==> src/rtl/ula_arbiter_if.sv <==
// Bundle of the two requester channels, the response channel and the shared ULA port.
// The arbiter takes the slave view; the requesters, consumer and ULA take the master view.
interface ula_arbiter_if;
  logic        req0_valid, req0_ready;
  logic [7:0]  req0_a, req0_b;
  logic [3:0]  req0_op;
  logic        req1_valid, req1_ready;
  logic [7:0]  req1_a, req1_b;
  logic [3:0]  req1_op;
  logic        rsp_valid, rsp_ready, rsp_id;
  logic [15:0] rsp_result;
  logic        rsp_zero, rsp_sign, rsp_illegal;
  logic [7:0]  ula_a, ula_b;
  logic [3:0]  ula_sel;
  logic [15:0] ula_result;
  logic        ula_zero, ula_sign;
  logic        busy;

  modport slave (
    input  req0_valid, req0_a, req0_b, req0_op,
    input  req1_valid, req1_a, req1_b, req1_op,
    input  rsp_ready, ula_result, ula_zero, ula_sign,
    output req0_ready, req1_ready,
    output rsp_valid, rsp_id, rsp_result, rsp_zero, rsp_sign, rsp_illegal,
    output ula_a, ula_b, ula_sel, busy
  );

  modport master (
    output req0_valid, req0_a, req0_b, req0_op,
    output req1_valid, req1_a, req1_b, req1_op,
    output rsp_ready, ula_result, ula_zero, ula_sign,
    input  req0_ready, req1_ready,
    input  rsp_valid, rsp_id, rsp_result, rsp_zero, rsp_sign, rsp_illegal,
    input  ula_a, ula_b, ula_sel, busy
  );
endinterface

==> src/rtl/ula_arbiter.sv <==
// Two-requester round-robin arbiter in front of a shared multi-cycle ULA.
// One operation in flight at a time: grant, hold operands for EXEC_CYCLES, capture, respond.
module ula_arbiter #(
  parameter int EXEC_CYCLES = 1
) (
  input  logic         clk,
  input  logic         rst,
  ula_arbiter_if.slave bus
);
  typedef enum logic [1:0] {IDLE, EXEC, RESP} state_t;

  localparam logic [3:0] LAST = 4'(EXEC_CYCLES - 1);

  state_t      state;
  logic        ptr;
  logic [3:0]  cnt;
  logic        cur_id;
  logic        rsp_valid_q, rsp_id_q, rsp_zero_q, rsp_sign_q, rsp_illegal_q;
  logic [15:0] rsp_result_q;
  logic [7:0]  ula_a_q, ula_b_q;
  logic [3:0]  ula_sel_q;

  logic [1:0]       vld;
  logic [1:0][7:0]  a_in, b_in;
  logic [1:0][3:0]  op_in;
  logic [1:0]       rdy;
  logic             gnt_id;

  assign vld   = {bus.req1_valid, bus.req0_valid};
  assign a_in  = {bus.req1_a,  bus.req0_a};
  assign b_in  = {bus.req1_b,  bus.req0_b};
  assign op_in = {bus.req1_op, bus.req0_op};

  // Pointer only matters on contention; a lone requester always wins.
  assign gnt_id = (&vld) ? ptr : vld[1];

  always_comb begin
    rdy = '0;
    if (!rst && state == IDLE && |vld) rdy[gnt_id] = 1'b1;
  end

  always_ff @(posedge clk or posedge rst) begin
    if (rst) begin
      state         <= IDLE;
      ptr           <= 1'b0;
      cnt           <= '0;
      cur_id        <= 1'b0;
      rsp_valid_q   <= 1'b0;
      rsp_id_q      <= 1'b0;
      rsp_result_q  <= '0;
      rsp_zero_q    <= 1'b0;
      rsp_sign_q    <= 1'b0;
      rsp_illegal_q <= 1'b0;
      ula_a_q       <= '0;
      ula_b_q       <= '0;
      ula_sel_q     <= '0;
    end else begin
      case (state)
        IDLE: if (|vld) begin
          ula_a_q   <= a_in[gnt_id];
          ula_b_q   <= b_in[gnt_id];
          ula_sel_q <= op_in[gnt_id];
          ptr       <= ~gnt_id;
          cur_id    <= gnt_id;
          // Codes 12..15 have no ULA function: answer immediately without executing.
          if (op_in[gnt_id] >= 4'd12) begin
            rsp_valid_q   <= 1'b1;
            rsp_id_q      <= gnt_id;
            rsp_result_q  <= '0;
            rsp_zero_q    <= 1'b0;
            rsp_sign_q    <= 1'b0;
            rsp_illegal_q <= 1'b1;
            state         <= RESP;
          end else begin
            cnt   <= '0;
            state <= EXEC;
          end
        end
        EXEC: begin
          if (cnt == LAST) begin
            rsp_valid_q   <= 1'b1;
            rsp_id_q      <= cur_id;
            rsp_result_q  <= bus.ula_result;
            rsp_zero_q    <= bus.ula_zero;
            rsp_sign_q    <= bus.ula_sign;
            rsp_illegal_q <= 1'b0;
            cnt           <= '0;
            state         <= RESP;
          end else begin
            cnt <= cnt + 4'd1;
          end
        end
        RESP: if (bus.rsp_ready) begin
          rsp_valid_q <= 1'b0;
          state       <= IDLE;
        end
        default: state <= IDLE;
      endcase
    end
  end

  assign bus.req0_ready  = rdy[0];
  assign bus.req1_ready  = rdy[1];
  assign bus.rsp_valid   = rsp_valid_q;
  assign bus.rsp_id      = rsp_id_q;
  assign bus.rsp_result  = rsp_result_q;
  assign bus.rsp_zero    = rsp_zero_q;
  assign bus.rsp_sign    = rsp_sign_q;
  assign bus.rsp_illegal = rsp_illegal_q;
  assign bus.ula_a       = ula_a_q;
  assign bus.ula_b       = ula_b_q;
  assign bus.ula_sel     = ula_sel_q;
  assign bus.busy        = (state != IDLE);
endmodule
==> src/flat_wrapper.sv <==
// flat-port wrapper written by rule: the top's interface ports become plain ports
module ula_arbiter_flat 
#(
  parameter int EXEC_CYCLES = 1
)
  (clk, rst, bus_req0_valid, bus_req0_a, bus_req0_b, bus_req0_op, bus_req1_valid, bus_req1_a, bus_req1_b, bus_req1_op, bus_rsp_ready, bus_ula_result, bus_ula_zero, bus_ula_sign, bus_req0_ready, bus_req1_ready, bus_rsp_valid, bus_rsp_id, bus_rsp_result, bus_rsp_zero, bus_rsp_sign, bus_rsp_illegal, bus_ula_a, bus_ula_b, bus_ula_sel, bus_busy);
  ula_arbiter_if bus_i ();
  input  logic clk;
  input  logic rst;
  input wire logic [$bits(bus_i.req0_valid)-1:0] bus_req0_valid;
  input wire logic [$bits(bus_i.req0_a)-1:0] bus_req0_a;
  input wire logic [$bits(bus_i.req0_b)-1:0] bus_req0_b;
  input wire logic [$bits(bus_i.req0_op)-1:0] bus_req0_op;
  input wire logic [$bits(bus_i.req1_valid)-1:0] bus_req1_valid;
  input wire logic [$bits(bus_i.req1_a)-1:0] bus_req1_a;
  input wire logic [$bits(bus_i.req1_b)-1:0] bus_req1_b;
  input wire logic [$bits(bus_i.req1_op)-1:0] bus_req1_op;
  input wire logic [$bits(bus_i.rsp_ready)-1:0] bus_rsp_ready;
  input wire logic [$bits(bus_i.ula_result)-1:0] bus_ula_result;
  input wire logic [$bits(bus_i.ula_zero)-1:0] bus_ula_zero;
  input wire logic [$bits(bus_i.ula_sign)-1:0] bus_ula_sign;
  output wire logic [$bits(bus_i.req0_ready)-1:0] bus_req0_ready;
  output wire logic [$bits(bus_i.req1_ready)-1:0] bus_req1_ready;
  output wire logic [$bits(bus_i.rsp_valid)-1:0] bus_rsp_valid;
  output wire logic [$bits(bus_i.rsp_id)-1:0] bus_rsp_id;
  output wire logic [$bits(bus_i.rsp_result)-1:0] bus_rsp_result;
  output wire logic [$bits(bus_i.rsp_zero)-1:0] bus_rsp_zero;
  output wire logic [$bits(bus_i.rsp_sign)-1:0] bus_rsp_sign;
  output wire logic [$bits(bus_i.rsp_illegal)-1:0] bus_rsp_illegal;
  output wire logic [$bits(bus_i.ula_a)-1:0] bus_ula_a;
  output wire logic [$bits(bus_i.ula_b)-1:0] bus_ula_b;
  output wire logic [$bits(bus_i.ula_sel)-1:0] bus_ula_sel;
  output wire logic [$bits(bus_i.busy)-1:0] bus_busy;
  assign bus_i.req0_valid = bus_req0_valid;
  assign bus_i.req0_a = bus_req0_a;
  assign bus_i.req0_b = bus_req0_b;
  assign bus_i.req0_op = bus_req0_op;
  assign bus_i.req1_valid = bus_req1_valid;
  assign bus_i.req1_a = bus_req1_a;
  assign bus_i.req1_b = bus_req1_b;
  assign bus_i.req1_op = bus_req1_op;
  assign bus_i.rsp_ready = bus_rsp_ready;
  assign bus_i.ula_result = bus_ula_result;
  assign bus_i.ula_zero = bus_ula_zero;
  assign bus_i.ula_sign = bus_ula_sign;
  assign bus_req0_ready = bus_i.req0_ready;
  assign bus_req1_ready = bus_i.req1_ready;
  assign bus_rsp_valid = bus_i.rsp_valid;
  assign bus_rsp_id = bus_i.rsp_id;
  assign bus_rsp_result = bus_i.rsp_result;
  assign bus_rsp_zero = bus_i.rsp_zero;
  assign bus_rsp_sign = bus_i.rsp_sign;
  assign bus_rsp_illegal = bus_i.rsp_illegal;
  assign bus_ula_a = bus_i.ula_a;
  assign bus_ula_b = bus_i.ula_b;
  assign bus_ula_sel = bus_i.ula_sel;
  assign bus_busy = bus_i.busy;
  ula_arbiter #(.EXEC_CYCLES(EXEC_CYCLES)) u_core (.clk(clk), .rst(rst), .bus(bus_i));
endmodule
==> config.mk <==
export PLATFORM = asap7
export DESIGN_NAME = ula_arbiter_flat
export DESIGN_NICKNAME = d
export VERILOG_FILES = /design/src/rtl/ula_arbiter_if.sv /design/src/rtl/ula_arbiter.sv /design/src/flat_wrapper.sv
export SDC_FILE = /design/constraint.sdc
export NUM_CORES = 1
export LEC_CHECK = 0
export BUFFER_PORTS_ARGS = -buffer_cell BUFx4_ASAP7_75t_R
export CORE_MARGIN = 0.75
export CORE_UTILIZATION = 35
export CORNER = TC
export CTS_BUF_LIST = BUFx16f_ASAP7_75t_R
export DETAILED_ROUTE_END_ITERATION = 10
export HOLD_SLACK_MARGIN = 12.0
export SLEW_MARGIN = 20
export SYNTH_ARGS = -nofsm -noshare
export SYNTH_HDL_FRONTEND = slang
export SYNTH_SLANG_ARGS = --single-unit
export TNS_END_PERCENT = 30
==> constraint.sdc <==
# times in ps, capacitances in fF
create_clock -name clk -period 425 [get_ports clk]
set_input_delay 85 -clock clk [delete_from_list [all_inputs] [get_ports clk]]
set_output_delay 85 -clock clk [all_outputs]
set_load 5 [all_outputs]
After elaboration in Yosys (flattened, before gate mapping)

Index checks and enable logic that the tools add are counted.

Memories kept: 0
Register bits after elaboration: 49
ROM bits: 0
Bits in latches: 0
Word-level logic and storage cells: 81
Output and inout bits: 44
Bits in writable memories: 0
Input port bits: 63

Shift-type cells: 0
Equal/unequal tests: 7
Muxes and demuxes: 40
Multipliers: 0
Bitwise logic cells: 1
Reductions and logical operators: 16
Order comparisons: 3
Div/mod/pow operators: 0
Add/subtract/negate cells: 1

Operator list:

| kind                | count |
|---|---|
| $mux 16             | 3 |
| $mux 8              | 4 |
| $pmux 16 s2         | 1 |
| $mux 4              | 5 |
| $mux 1              | 14 |
| $mux 2              | 5 |
| $ne 2x2->1 const B  | 4 |
| $pmux 1 s2          | 4 |
| $pmux 4 s2          | 1 |
| $pmux 2 s3          | 1 |
| $reduce_and 3->1    | 2 |
| $reduce_and 5->1    | 1 |
| $add 4x1->4 const B | 1 |
| $ge 4x4->1 const B  | 1 |
| $logic_not 4->1     | 1 |
| $reduce_and 2->1    | 2 |
| $reduce_and 4->1    | 1 |
| $reduce_bool 2->1   | 2 |
| $logic_and 1x1->1   | 3 |
| $pmux 1 s3          | 1 |
| $reduce_bool 3->1   | 1 |
| $eq 2x1->1 const B  | 1 |
| $eq 2x2->1 const B  | 1 |
| $logic_not 2->1     | 1 |
| 7 further kinds     | 7 |

Depth between registers and ports, before layout

Gate-level depths: netlist of run 1.

Depth in word-level cells: 8
Gate-level depth with buffers: 7
Mapped depth without buffers: 4

Least setup slack after synthesis of run 1

No wires, ideal clock.

Kind: in2out
Start point: input rst
End point: output bus_req0_ready
Arrival time: 315.1 ps
Path slack: 24.9 ps
Required time: 340.0 ps
Cell stages on the path: 2
Buffers on the path: 0
Cells stage by stage: INVx1 > AND3x1

Cells in the longest elaborated chain, start to end: 4

Ends and longest elaborated chain:

| item                            | line               | RTL |
|---|---|---|
| start: declaration              | flat_wrapper.sv:9  | `input logic rst;` |
| $logic_not 1->1                 | ula_arbiter.sv:39  | `if (!rst && state == IDLE && \|vld) rdy[gnt_id] = 1'b1;` |
| $logic_and 1x1->1 (2 in series) | ula_arbiter.sv:39  |  |
| $mux 2                          | ula_arbiter.sv:39  |  |
| end: declaration                | flat_wrapper.sv:22 | `output wire logic [$bits(bus_i.req0_ready)-1:0] bus_req0_ready;` |

Every way passes these cells.

Worst setup path after layout of run 1

Start point: register u_core.state[1]
End point: output bus_req1_ready

Cells in the longest elaborated chain, start to end: 4

Ends and longest elaborated chain:

| item                            | line               | RTL |
|---|---|---|
| start: declaration              | ula_arbiter.sv:14  | `state_t state;` |
| start signal: assignment        | ula_arbiter.sv:44  | `state <= IDLE;` |
| start signal: assignment        | ula_arbiter.sv:73  | `state <= RESP;` |
| start signal: assignment        | ula_arbiter.sv:76  | `state <= EXEC;` |
| $logic_not 2->1                 | ula_arbiter.sv:39  |  |
| $logic_and 1x1->1 (2 in series) | ula_arbiter.sv:39  |  |
| $mux 2                          | ula_arbiter.sv:39  |  |
| end: declaration                | flat_wrapper.sv:23 | `output wire logic [$bits(bus_i.req1_ready)-1:0] bus_req1_ready;` |

Every way passes these cells.

==> results_dict.tcl, run 1 <==
set metrics [dict create \
    register_area_sq_um 18.6 \
    place_ws_ps 98.5 \
    cts_tree "built" \
    hold_viol_final 0 \
    status "completed" \
    grt_pass1_wl_mm 1.19 \
    fillCellCount 542 \
    power_frac_seq_pct 30.6 \
    finalSetupViolCount 0 \
    arrival_ps 287 \
    clk_latency_ps 41 \
    die_y_microns 11.5 \
    grt_start_max_net_pins 39 \
    synth_cells 226 \
    yosysMostFrequentCell "INVx1" \
    grtUsageTotal_pct 6.83 \
    syn_avg_cell_area_sq_um 0.156 \
    dp_hpwl_microns 563 \
    drive_gt1_share_pct 41.4 \
    diodes 0 \
    clock_skew_ps 2.63 \
    max_freq_mhz 2690 \
    critPathLaunchType "register" \
    cts_root_buffer "BUFx16f" \
    drc 0 \
    wl_m2_microns 279 \
    final.period_utilization_pct 87.6 \
    synth_comb_area_leader "compound AO/OA/AOI/OAI gates" \
    place_congestion 0.526 \
    rsz0062_at_grt "false" \
    drt-initial-drc-count 85 \
    holdBufCountCts 0 \
    switchingPower_uw 319 \
    dr.pass1.iters 3 \
    dpl.cell_count 443 \
    synth_cell_type_count 31 \
    synthTopCellsByCount "INVx1, DFFASRHQNx1, NAND2x1, OAI21x1, AO222x2" \
    area_delta_synth_final_pct 45.2 \
    p_per_area_nw_per_um2 15600 \
    initial_core_util_pct 36.2 \
    required_ps 340 \
    multi_input_area_sq_um 13.2 \
    fin_area_sq_um 51.1 \
    rows 36 \
    ys_async_sr_fraction_pct 100 \
    dr_wl_m3_microns 335 \
    routedWlPerCell_microns 1.62 \
    vias 2633 \
    slew_viol_final 0 \
    pwr-share-comb_pct 52.3 \
    numCtsBuffers 5 \
    p_sw_share_pct 40.1 \
    pwr-share-clk_pct 17.1 \
    yosys-top-cells-area "DFFASRHQNx1, AO222x2, OAI21x1" \
    core-area_sq_um 97.1 \
    critPathKind "reg2out" \
    synthDominantAreaCellType "DFFASRHQNx1" \
    max-vdd-ir-drop_mv 4.36 \
    via_per_inst 5.84 \
    setup_ws_ps 52.7 \
    synth_adder_area_share_pct 0 \
    io_pins 107 \
    leakage_uw 0.0377 \
    ys_warn_count 1 \
    postCtsResizedCells 0 \
    globalRoute.totalOverflow 0 \
    port_buffers 106 \
    cp_max_fo 12 \
    drt_wl_total_microns 731 \
    postPlaceCellArea_sq_um 49.3 \
    synth_ff_type "DFFASRHQNx1" \
    seq_area_frac_synth_pct 52.8 \
    synth-compound-area-share_pct 23.8 \
    fin_nets 441 \
    p_total_uw 797 \
    tightest_slew_ps 180 \
    ys_ff_latch 49 \
    clk_pin_slew_ps 12 \
    die-area_sq_um 133 \
    detail-route-antenna-nets 0 \
    drv_cap 0 \
    finalCriticalPeriod_ps 372 \
    slew_headroom_pct 43.9 \
    crit_path_end_kind "output port" \
    synth-simple-area-share_pct 13.1 \
    clkSinkCount 49 \
    setup_tns_ps 0 \
    synth_xor_area_share_pct 0.456 \
    yosysTopAreaCellShare_pct 52.8 \
    hold_class "reg2reg" \
    cts_buffer_depth 2 \
    die_x_microns 11.5 \
    dr_wl_m4_microns 70 \
    ctsHtreeMaxLevel 2 \
    syn_area_sq_um 35.2 \
    stdcell_count 451 \
    postCtsSetupBuffers 0 \
    grt_pass1_vias 2600 \
    intPower_uw 477 \
]
[cell type report]
cell class,instances,share of cell area (%)
multi-input combinational,113,25.7
clock buffer,5,3.14
timing repair buffer,109,21.7
tie,49,4.19
inverter,51,4.39
sequential,49,36.3
tap,72,4.11
clock inverter,3,0.428
[per-layer routing]
layer,vias to the layer above,GRT usage [%],share of wire [%]
M7,-,0,0
M6,0,0,0
M5,0,2.51,6.3
M4,49,3.17,9.6
M3,154,13.1,46
M2,1410,14.9,38
M1,1020,-,-
[cell families after synthesis]
group                     count (synthesis)
other                                     1
AOI/OAI and AO/OA                        62
and+or+nand+nor                          50
xor gates and xnor gates                  1
buffers and inverters                    63
DFF                                      49
[placed cells by master, fill, tap and decap left out]
cell / n
INVx1: 50
AO21x1: 8
AO32x1: 1
AND2x2: 6
OA21x2: 4
OR5x1: 1
XOR2x2: 1
AND4x1: 4
NOR2x1: 3
INVx2: 3
AO21x2: 1
OAI21x1: 20
NOR3x1: 1
OR3x1: 4
AOI22x1: 1
OR2x2: 3
AND2x6: 1
AOI21x1: 1
BUFx16f: 5
OA211x2: 1
BUFx4: 106
OAI22x1: 1
TIEHIx1: 49
OA31x2: 1
NAND2x1: 20
BUFx3: 3
AO221x1: 2
OA22x2: 2
AND3x1: 7
DFFASRHQNx1: 49
AO222x2: 18
AO31x2: 1
INVx5: 1
[power groups by stage]
stage                     Sequential (uW)  Combinational [uW]  Clock (uW)
after floorplan                       237                 314           0
after global placement                246                 420           0
after detailed placement              246                 421           0
after CTS                             244                 422         138
after global routing                  247                 436         143
final                                 243                 417         136
[sequential cells by signal (all words and copies together), names as in the netlist]
register and flops:
u_core.bus.rsp_result 16, u_core.bus.ula_a 8, u_core.bus.ula_b 8, u_core.bus.ula_sel 4, u_core.cnt 4, u_core.state 2, u_core.bus.rsp_id 1, u_core.bus.rsp_illegal 1
u_core.bus.rsp_sign 1, u_core.bus.rsp_valid 1, u_core.bus.rsp_zero 1, u_core.cur_id 1, u_core.ptr 1
[per-stage QoR]
step	hold WS [ps]	utilization, %
2_1_floorplan	54.9	-
6_report	56.0	52.6
3_3_place_gp	56.1	50.8
4_1_cts	56.6	52.6
3_5_place_dp	56.8	50.8
5_1_grt	57.6	52.6
[final timing paths]
check,from,to,slack [ps],depth (start not counted)
max in group asynchronous,rst,u_core.bus.ula_a[4],270,3
worst max register to register,u_core.state[1],u_core.bus.ula_b[4],103,3
min in group asynchronous,rst,u_core.bus.ula_a[6],64,2
worst min-delay path,u_core.bus.rsp_result[13],u_core.bus.rsp_result[13],56,1
worst max-delay path,u_core.state[1],bus_req1_ready,53,4
worst min register to register,u_core.bus.rsp_result[13],u_core.bus.rsp_result[13],56,1
[worst max-delay path: stages, from the launching register on]
cell	delay, ps
DFFASRHQNx1	97
OA211x2	73
AND3x1	24
AND2x2	20
BUFx4	30
Power figures use the tool's default switching activity.
==> run 2: changes to the inputs <==
--- a/config.mk
+++ b/config.mk
@@ -12,6 +12,8 @@
 export CTS_BUF_LIST = BUFx16f_ASAP7_75t_R
 export DETAILED_ROUTE_END_ITERATION = 10
 export HOLD_SLACK_MARGIN = 12.0
+export RECOVER_POWER = 25
+export REMOVE_ABC_BUFFERS = 1
 export SLEW_MARGIN = 20
 export SYNTH_ARGS = -nofsm -noshare
 export SYNTH_HDL_FRONTEND = slang
==> results_dict.tcl, run 2 (same netlist as run 1, synthesis figures left out) <==
set metrics [dict create \
    status "completed" \
    diodes 0 \
    slew_headroom_pct 34.3 \
    reg2reg_slack_ps 104 \
    clk_latency_ps 41 \
    max_freq_mhz 2700 \
    dr.pass1.iters 2 \
    finalCriticalPeriod_ps 371 \
    p_per_area_nw_per_um2 15500 \
    p_total_uw 793 \
    postCtsSetupBuffers 0 \
    final_util_pct 52.5 \
    setup_ws_ps 53.9 \
    rsz0062_at_grt "false" \
    drc 0 \
    die-area_sq_um 133 \
    detail-route-antenna-nets 0 \
    intPower_uw 476 \
    wl_m2_microns 289 \
    drt-initial-drc-count 71 \
    clk_pin_slew_ps 12 \
    clkSinkCount 49 \
    critPathKind "reg2out" \
    layout_commonest_cell "BUFx4" \
    rr_worst_depth 3 \
    dr_wl_m3_microns 321 \
    dp_hpwl_microns 563 \
    holdBufCountCts 0 \
    tightest_slew_ps 210 \
    vias 2619 \
    die_x_microns 11.5 \
    place_ws_ps 96.8 \
    max-vdd-ir-drop_mv 4.60 \
    p_sw_share_pct 39.9 \
    critPathLaunchType "register" \
    final.period_utilization_pct 87.3 \
    cts_root_buffer "BUFx16f" \
    initial_core_util_pct 36.2 \
    largest_reg_flops 16 \
    drive_gt1_share_pct 40.4 \
    setup_tns_ps 0 \
    globalRoute.totalOverflow 0 \
    grt_pass1_vias 2550 \
    hold_class "in2async" \
    ctsHtreeMaxLevel 2 \
    crit_path_end_kind "output port" \
    place_congestion 0.523 \
    grtUsageTotal_pct 6.82 \
    via_per_inst 5.81 \
    postCtsResizedCells 0 \
    switchingPower_uw 316 \
    hold_slack_ps 55.5 \
    cp_max_fo 12 \
    die_y_microns 11.5 \
    pwr-share-clk_pct 16.5 \
    core-area_sq_um 97.1 \
    pwr-share-comb_pct 52.6 \
    slew_viol_final 0 \
    port_buffers 106 \
    area_delta_synth_final_pct 44.9 \
    fin_nets 441 \
    arrival_ps 286 \
    dr_wl_m4_microns 92 \
    cts_buffer_depth 2 \
    rows 36 \
    numCtsBuffers 5 \
    leakage_uw 0.0375 \
    drt_wl_total_microns 730 \
    io_pins 107 \
    cts_tree "built" \
    reg2reg_to "u_core.bus.ula_a[2]" \
    required_ps 340 \
    routedWlPerCell_microns 1.62 \
    clock_skew_ps 3.12 \
    rr_startpoint "u_core.state[1]" \
    grt_start_max_net_pins 49 \
    grt_pass1_wl_mm 1.19 \
    drv_cap 0 \
    finalSetupViolCount 0 \
    power_frac_seq_pct 30.8 \
    hold_viol_final 0 \
    final_cell_mix "BUFx4, INVx1, DFFASRHQNx1, TIEHIx1" \
]
## run 2: cell types whose count changed in the layout (fill, tap and decap cells not counted)
cell,change
INVx5,-1
BUFx2,+1
INVx2,-3
BUFx3,-1
INVx1,+4
## run 2: worst max path at each step
| stage | end | startpoint | slack [ps] |
|---|---|---|---|
| 3_3_place_gp | bus_req1_ready | u_core.state[1] | 98 |
| 5_1_grt | bus_req1_ready | u_core.state[1] | 41 |
| 6_report | bus_req1_ready | u_core.state[1] | 54 |
| 2_1_floorplan | bus_req0_ready | rst | 25 |
| 3_5_place_dp | bus_req1_ready | u_core.state[1] | 97 |
| 4_1_cts | bus_req1_ready | u_core.state[1] | 52 |
## run 2: critical path: stages (launching register included)
cell and delay, ps:
DFFASRHQNx1 96, OA211x2 74, AND3x1 24, AND2x2 20
BUFx4 30
## run 2: power by group through the flow
stage | clock, uW | sequential [uW] | combinational (uW)
2_1_floorplan | 0 | 243 | 284
3_3_place_gp | 0 | 246 | 420
3_5_place_dp | 0 | 247 | 422
4_1_cts | 133 | 245 | 422
5_1_grt | 138 | 249 | 436
6_report | 131 | 244 | 417
## run 2: metal layers
metal | global-route usage, % | vias up | part of all wire, %
M1 | - | 1020 | -
M2 | 15.0 | 1400 | 40
M3 | 12.6 | 164 | 44
M4 | 4.13 | 35 | 13
M5 | 1.95 | 0 | 3.7
M6 | 0 | 0 | 0
M7 | 0 | - | 0
## run 2: stage by stage
stage                     cells  area, sq um
final                       451         51.0
after global routing        451         51.0
after CTS                   451         51.0
after detailed placement    443         49.3
after global placement      443         49.3
after floorplan             262         36.1
## run 2: cell type report
cell class	count	area (sq um)
fill	515	46.1
sequential	49	18.6
multi-input combinational	113	13.2
timing repair buffer	109	11.1
inverter	51	2.23
tie	49	2.14
tap	72	2.10
clock buffer	5	1.60
clock inverter	3	0.131
==> run 3: changes to the inputs <==
--- a/config.mk
+++ b/config.mk
@@ -9,7 +9,6 @@
 export CORE_MARGIN = 0.75
 export CORE_UTILIZATION = 35
 export CORNER = TC
-export CTS_BUF_LIST = BUFx16f_ASAP7_75t_R
 export DETAILED_ROUTE_END_ITERATION = 10
 export HOLD_SLACK_MARGIN = 12.0
 export RECOVER_POWER = 25
==> results_dict.tcl, run 3 (same netlist as run 1, synthesis figures left out) <==
set metrics [dict create \
    status "completed" \
    p_per_area_nw_per_um2 14400 \
    layout_commonest_cell "BUFx4" \
    drc 0 \
    cts_tree "built" \
    holdBufCountCts 0 \
    finalSetupViolCount 0 \
    clock_skew_ps 6.60 \
    dpl.cell_count 443 \
    diodes 0 \
    rows 36 \
    setup_tns_ps 0 \
    leakage_uw 0.0354 \
    max_freq_mhz 2530 \
    drt-initial-drc-count 84 \
    grt_pass1_vias 2553 \
    slew_headroom_pct 34.1 \
    hold_class "in2async" \
    required_ps 340 \
    initial_core_util_pct 36.2 \
    clk_pin_slew_ps 40 \
    postCtsResizedCells 0 \
    max-vdd-ir-drop_mv 4.12 \
    vias 2626 \
    tightest_slew_ps 211 \
    critPathLaunchType "register" \
    cts_buffer_depth 2 \
    die_y_microns 11.5 \
    drt_wl_total_microns 732 \
    grtUsageTotal_pct 6.82 \
    port_buffers 106 \
    numCtsBuffers 5 \
    drive_gt1_share_pct 41.2 \
    hold_viol_final 0 \
    largest_reg_flops 16 \
    crit_path_end_kind "output port" \
    stdcell_count 451 \
    slew_viol_final 0 \
    drv_cap 0 \
    die-area_sq_um 133 \
    io_pins 107 \
    fillCellCount 521 \
    critPathKind "reg2out" \
    final.period_utilization_pct 92.9 \
    ctsHtreeMaxLevel 2 \
    dp_hpwl_microns 563 \
    fin_nets 441 \
    finalCriticalPeriod_ps 395 \
    globalRoute.totalOverflow 0 \
    detail-route-antenna-nets 0 \
    cp_max_fo 12 \
    place_congestion 0.523 \
    cts_root_buffer "BUFx2" \
    arrival_ps 310 \
    routedWlPerCell_microns 1.62 \
    dr.pass1.iters 2 \
    grt_start_max_net_pins 49 \
    core-area_sq_um 97.1 \
    clkSinkCount 49 \
    rsz0062_at_grt "false" \
    clk_latency_ps 56 \
    area_delta_synth_final_pct 41.6 \
    final_cell_mix "BUFx4, INVx1, DFFASRHQNx1, TIEHIx1" \
    die_x_microns 11.5 \
    postCtsSetupBuffers 0 \
    via_per_inst 5.82 \
    grt_pass1_wl_mm 1.19 \
]
## run 3: cell count changes in the layout (fill, tap and decap cells not counted)
cell     before  now
BUFx16f       5    0
INVx1        54   51
BUFx2         1    9
## run 3: per-stage QoR
| step | cell area (sq um) | util, % | power (uW) | setup WS, ps | hold WS (ps) |
|---|---|---|---|---|---|
| global route | 49.8 | 51.3 | 747 | 14.4 | 28.3 |
| floorplan | 36.1 | - | 527 | 24.9 | 54.9 |
| detailed placement | 49.3 | 50.8 | 669 | 96.8 | 56.5 |
| finish | 49.8 | 51.3 | 718 | 30.1 | 32.6 |
| CTS | 49.9 | 51.4 | 725 | 27.3 | 27.1 |
| global placement | 49.3 | 50.8 | 666 | 98.0 | 56.0 |
## run 3: per-layer routing
layer  part of all wire (%)  GRT usage, %  vias to the layer above  wire (microns)
M1                        -             -                     1020               -
M2                       39          15.0                     1412             289
M3                       44          12.6                      159             324
M4                       12          4.13                       35              90
M5                      3.7          1.95                        0              27
M6                        0             0                        0               0
M7                        0             0                        -               0
## run 3: area by class of cell
| class | instances | area (sq um) | area share [%] |
|---|---|---|---|
| Multi-Input combinational cell | 113 | 13.2 | 26.4 |
| Inverter | 51 | 2.23 | 4.47 |
| Tie cell | 49 | 2.14 | 4.30 |
| Tap cell | 72 | 2.10 | 4.21 |
| Clock buffer | 8 | 0.583 | 1.17 |
| Sequential cell | 49 | 18.6 | 37.3 |
| Timing Repair Buffer | 109 | 11.1 | 22.2 |
## run 3: path summary, 6_finish.rpt
check	depth (start not counted)	slack [ps]	to	start
worst max-delay path	4	30	bus_req1_ready	u_core.state[1]
worst max register to register	3	97	u_core.bus.ula_a[2]	u_core.state[1]
min in group clk	3	49	u_core.bus.rsp_result[10]	bus_ula_result[10]
worst min-delay path	2	33	u_core.bus.ula_sel[2]	rst
max in group asynchronous	3	264	u_core.bus.rsp_result[6]	rst
worst min register to register	1	53	u_core.bus.rsp_result[15]	u_core.bus.rsp_result[15]
## run 3: critical path, cell delays in order, from the launching register on
cell and delay [ps]:
DFFASRHQNx1 105, OA211x2 74, AND3x1 24, AND2x2 20
BUFx4 30
## run 3: power by group
part           internal [uW]  leakage (uW)  switching [uW]
sequential               206       0.00818            35.3
combinational            184        0.0267             233
clock                   18.9      0.000546            39.8
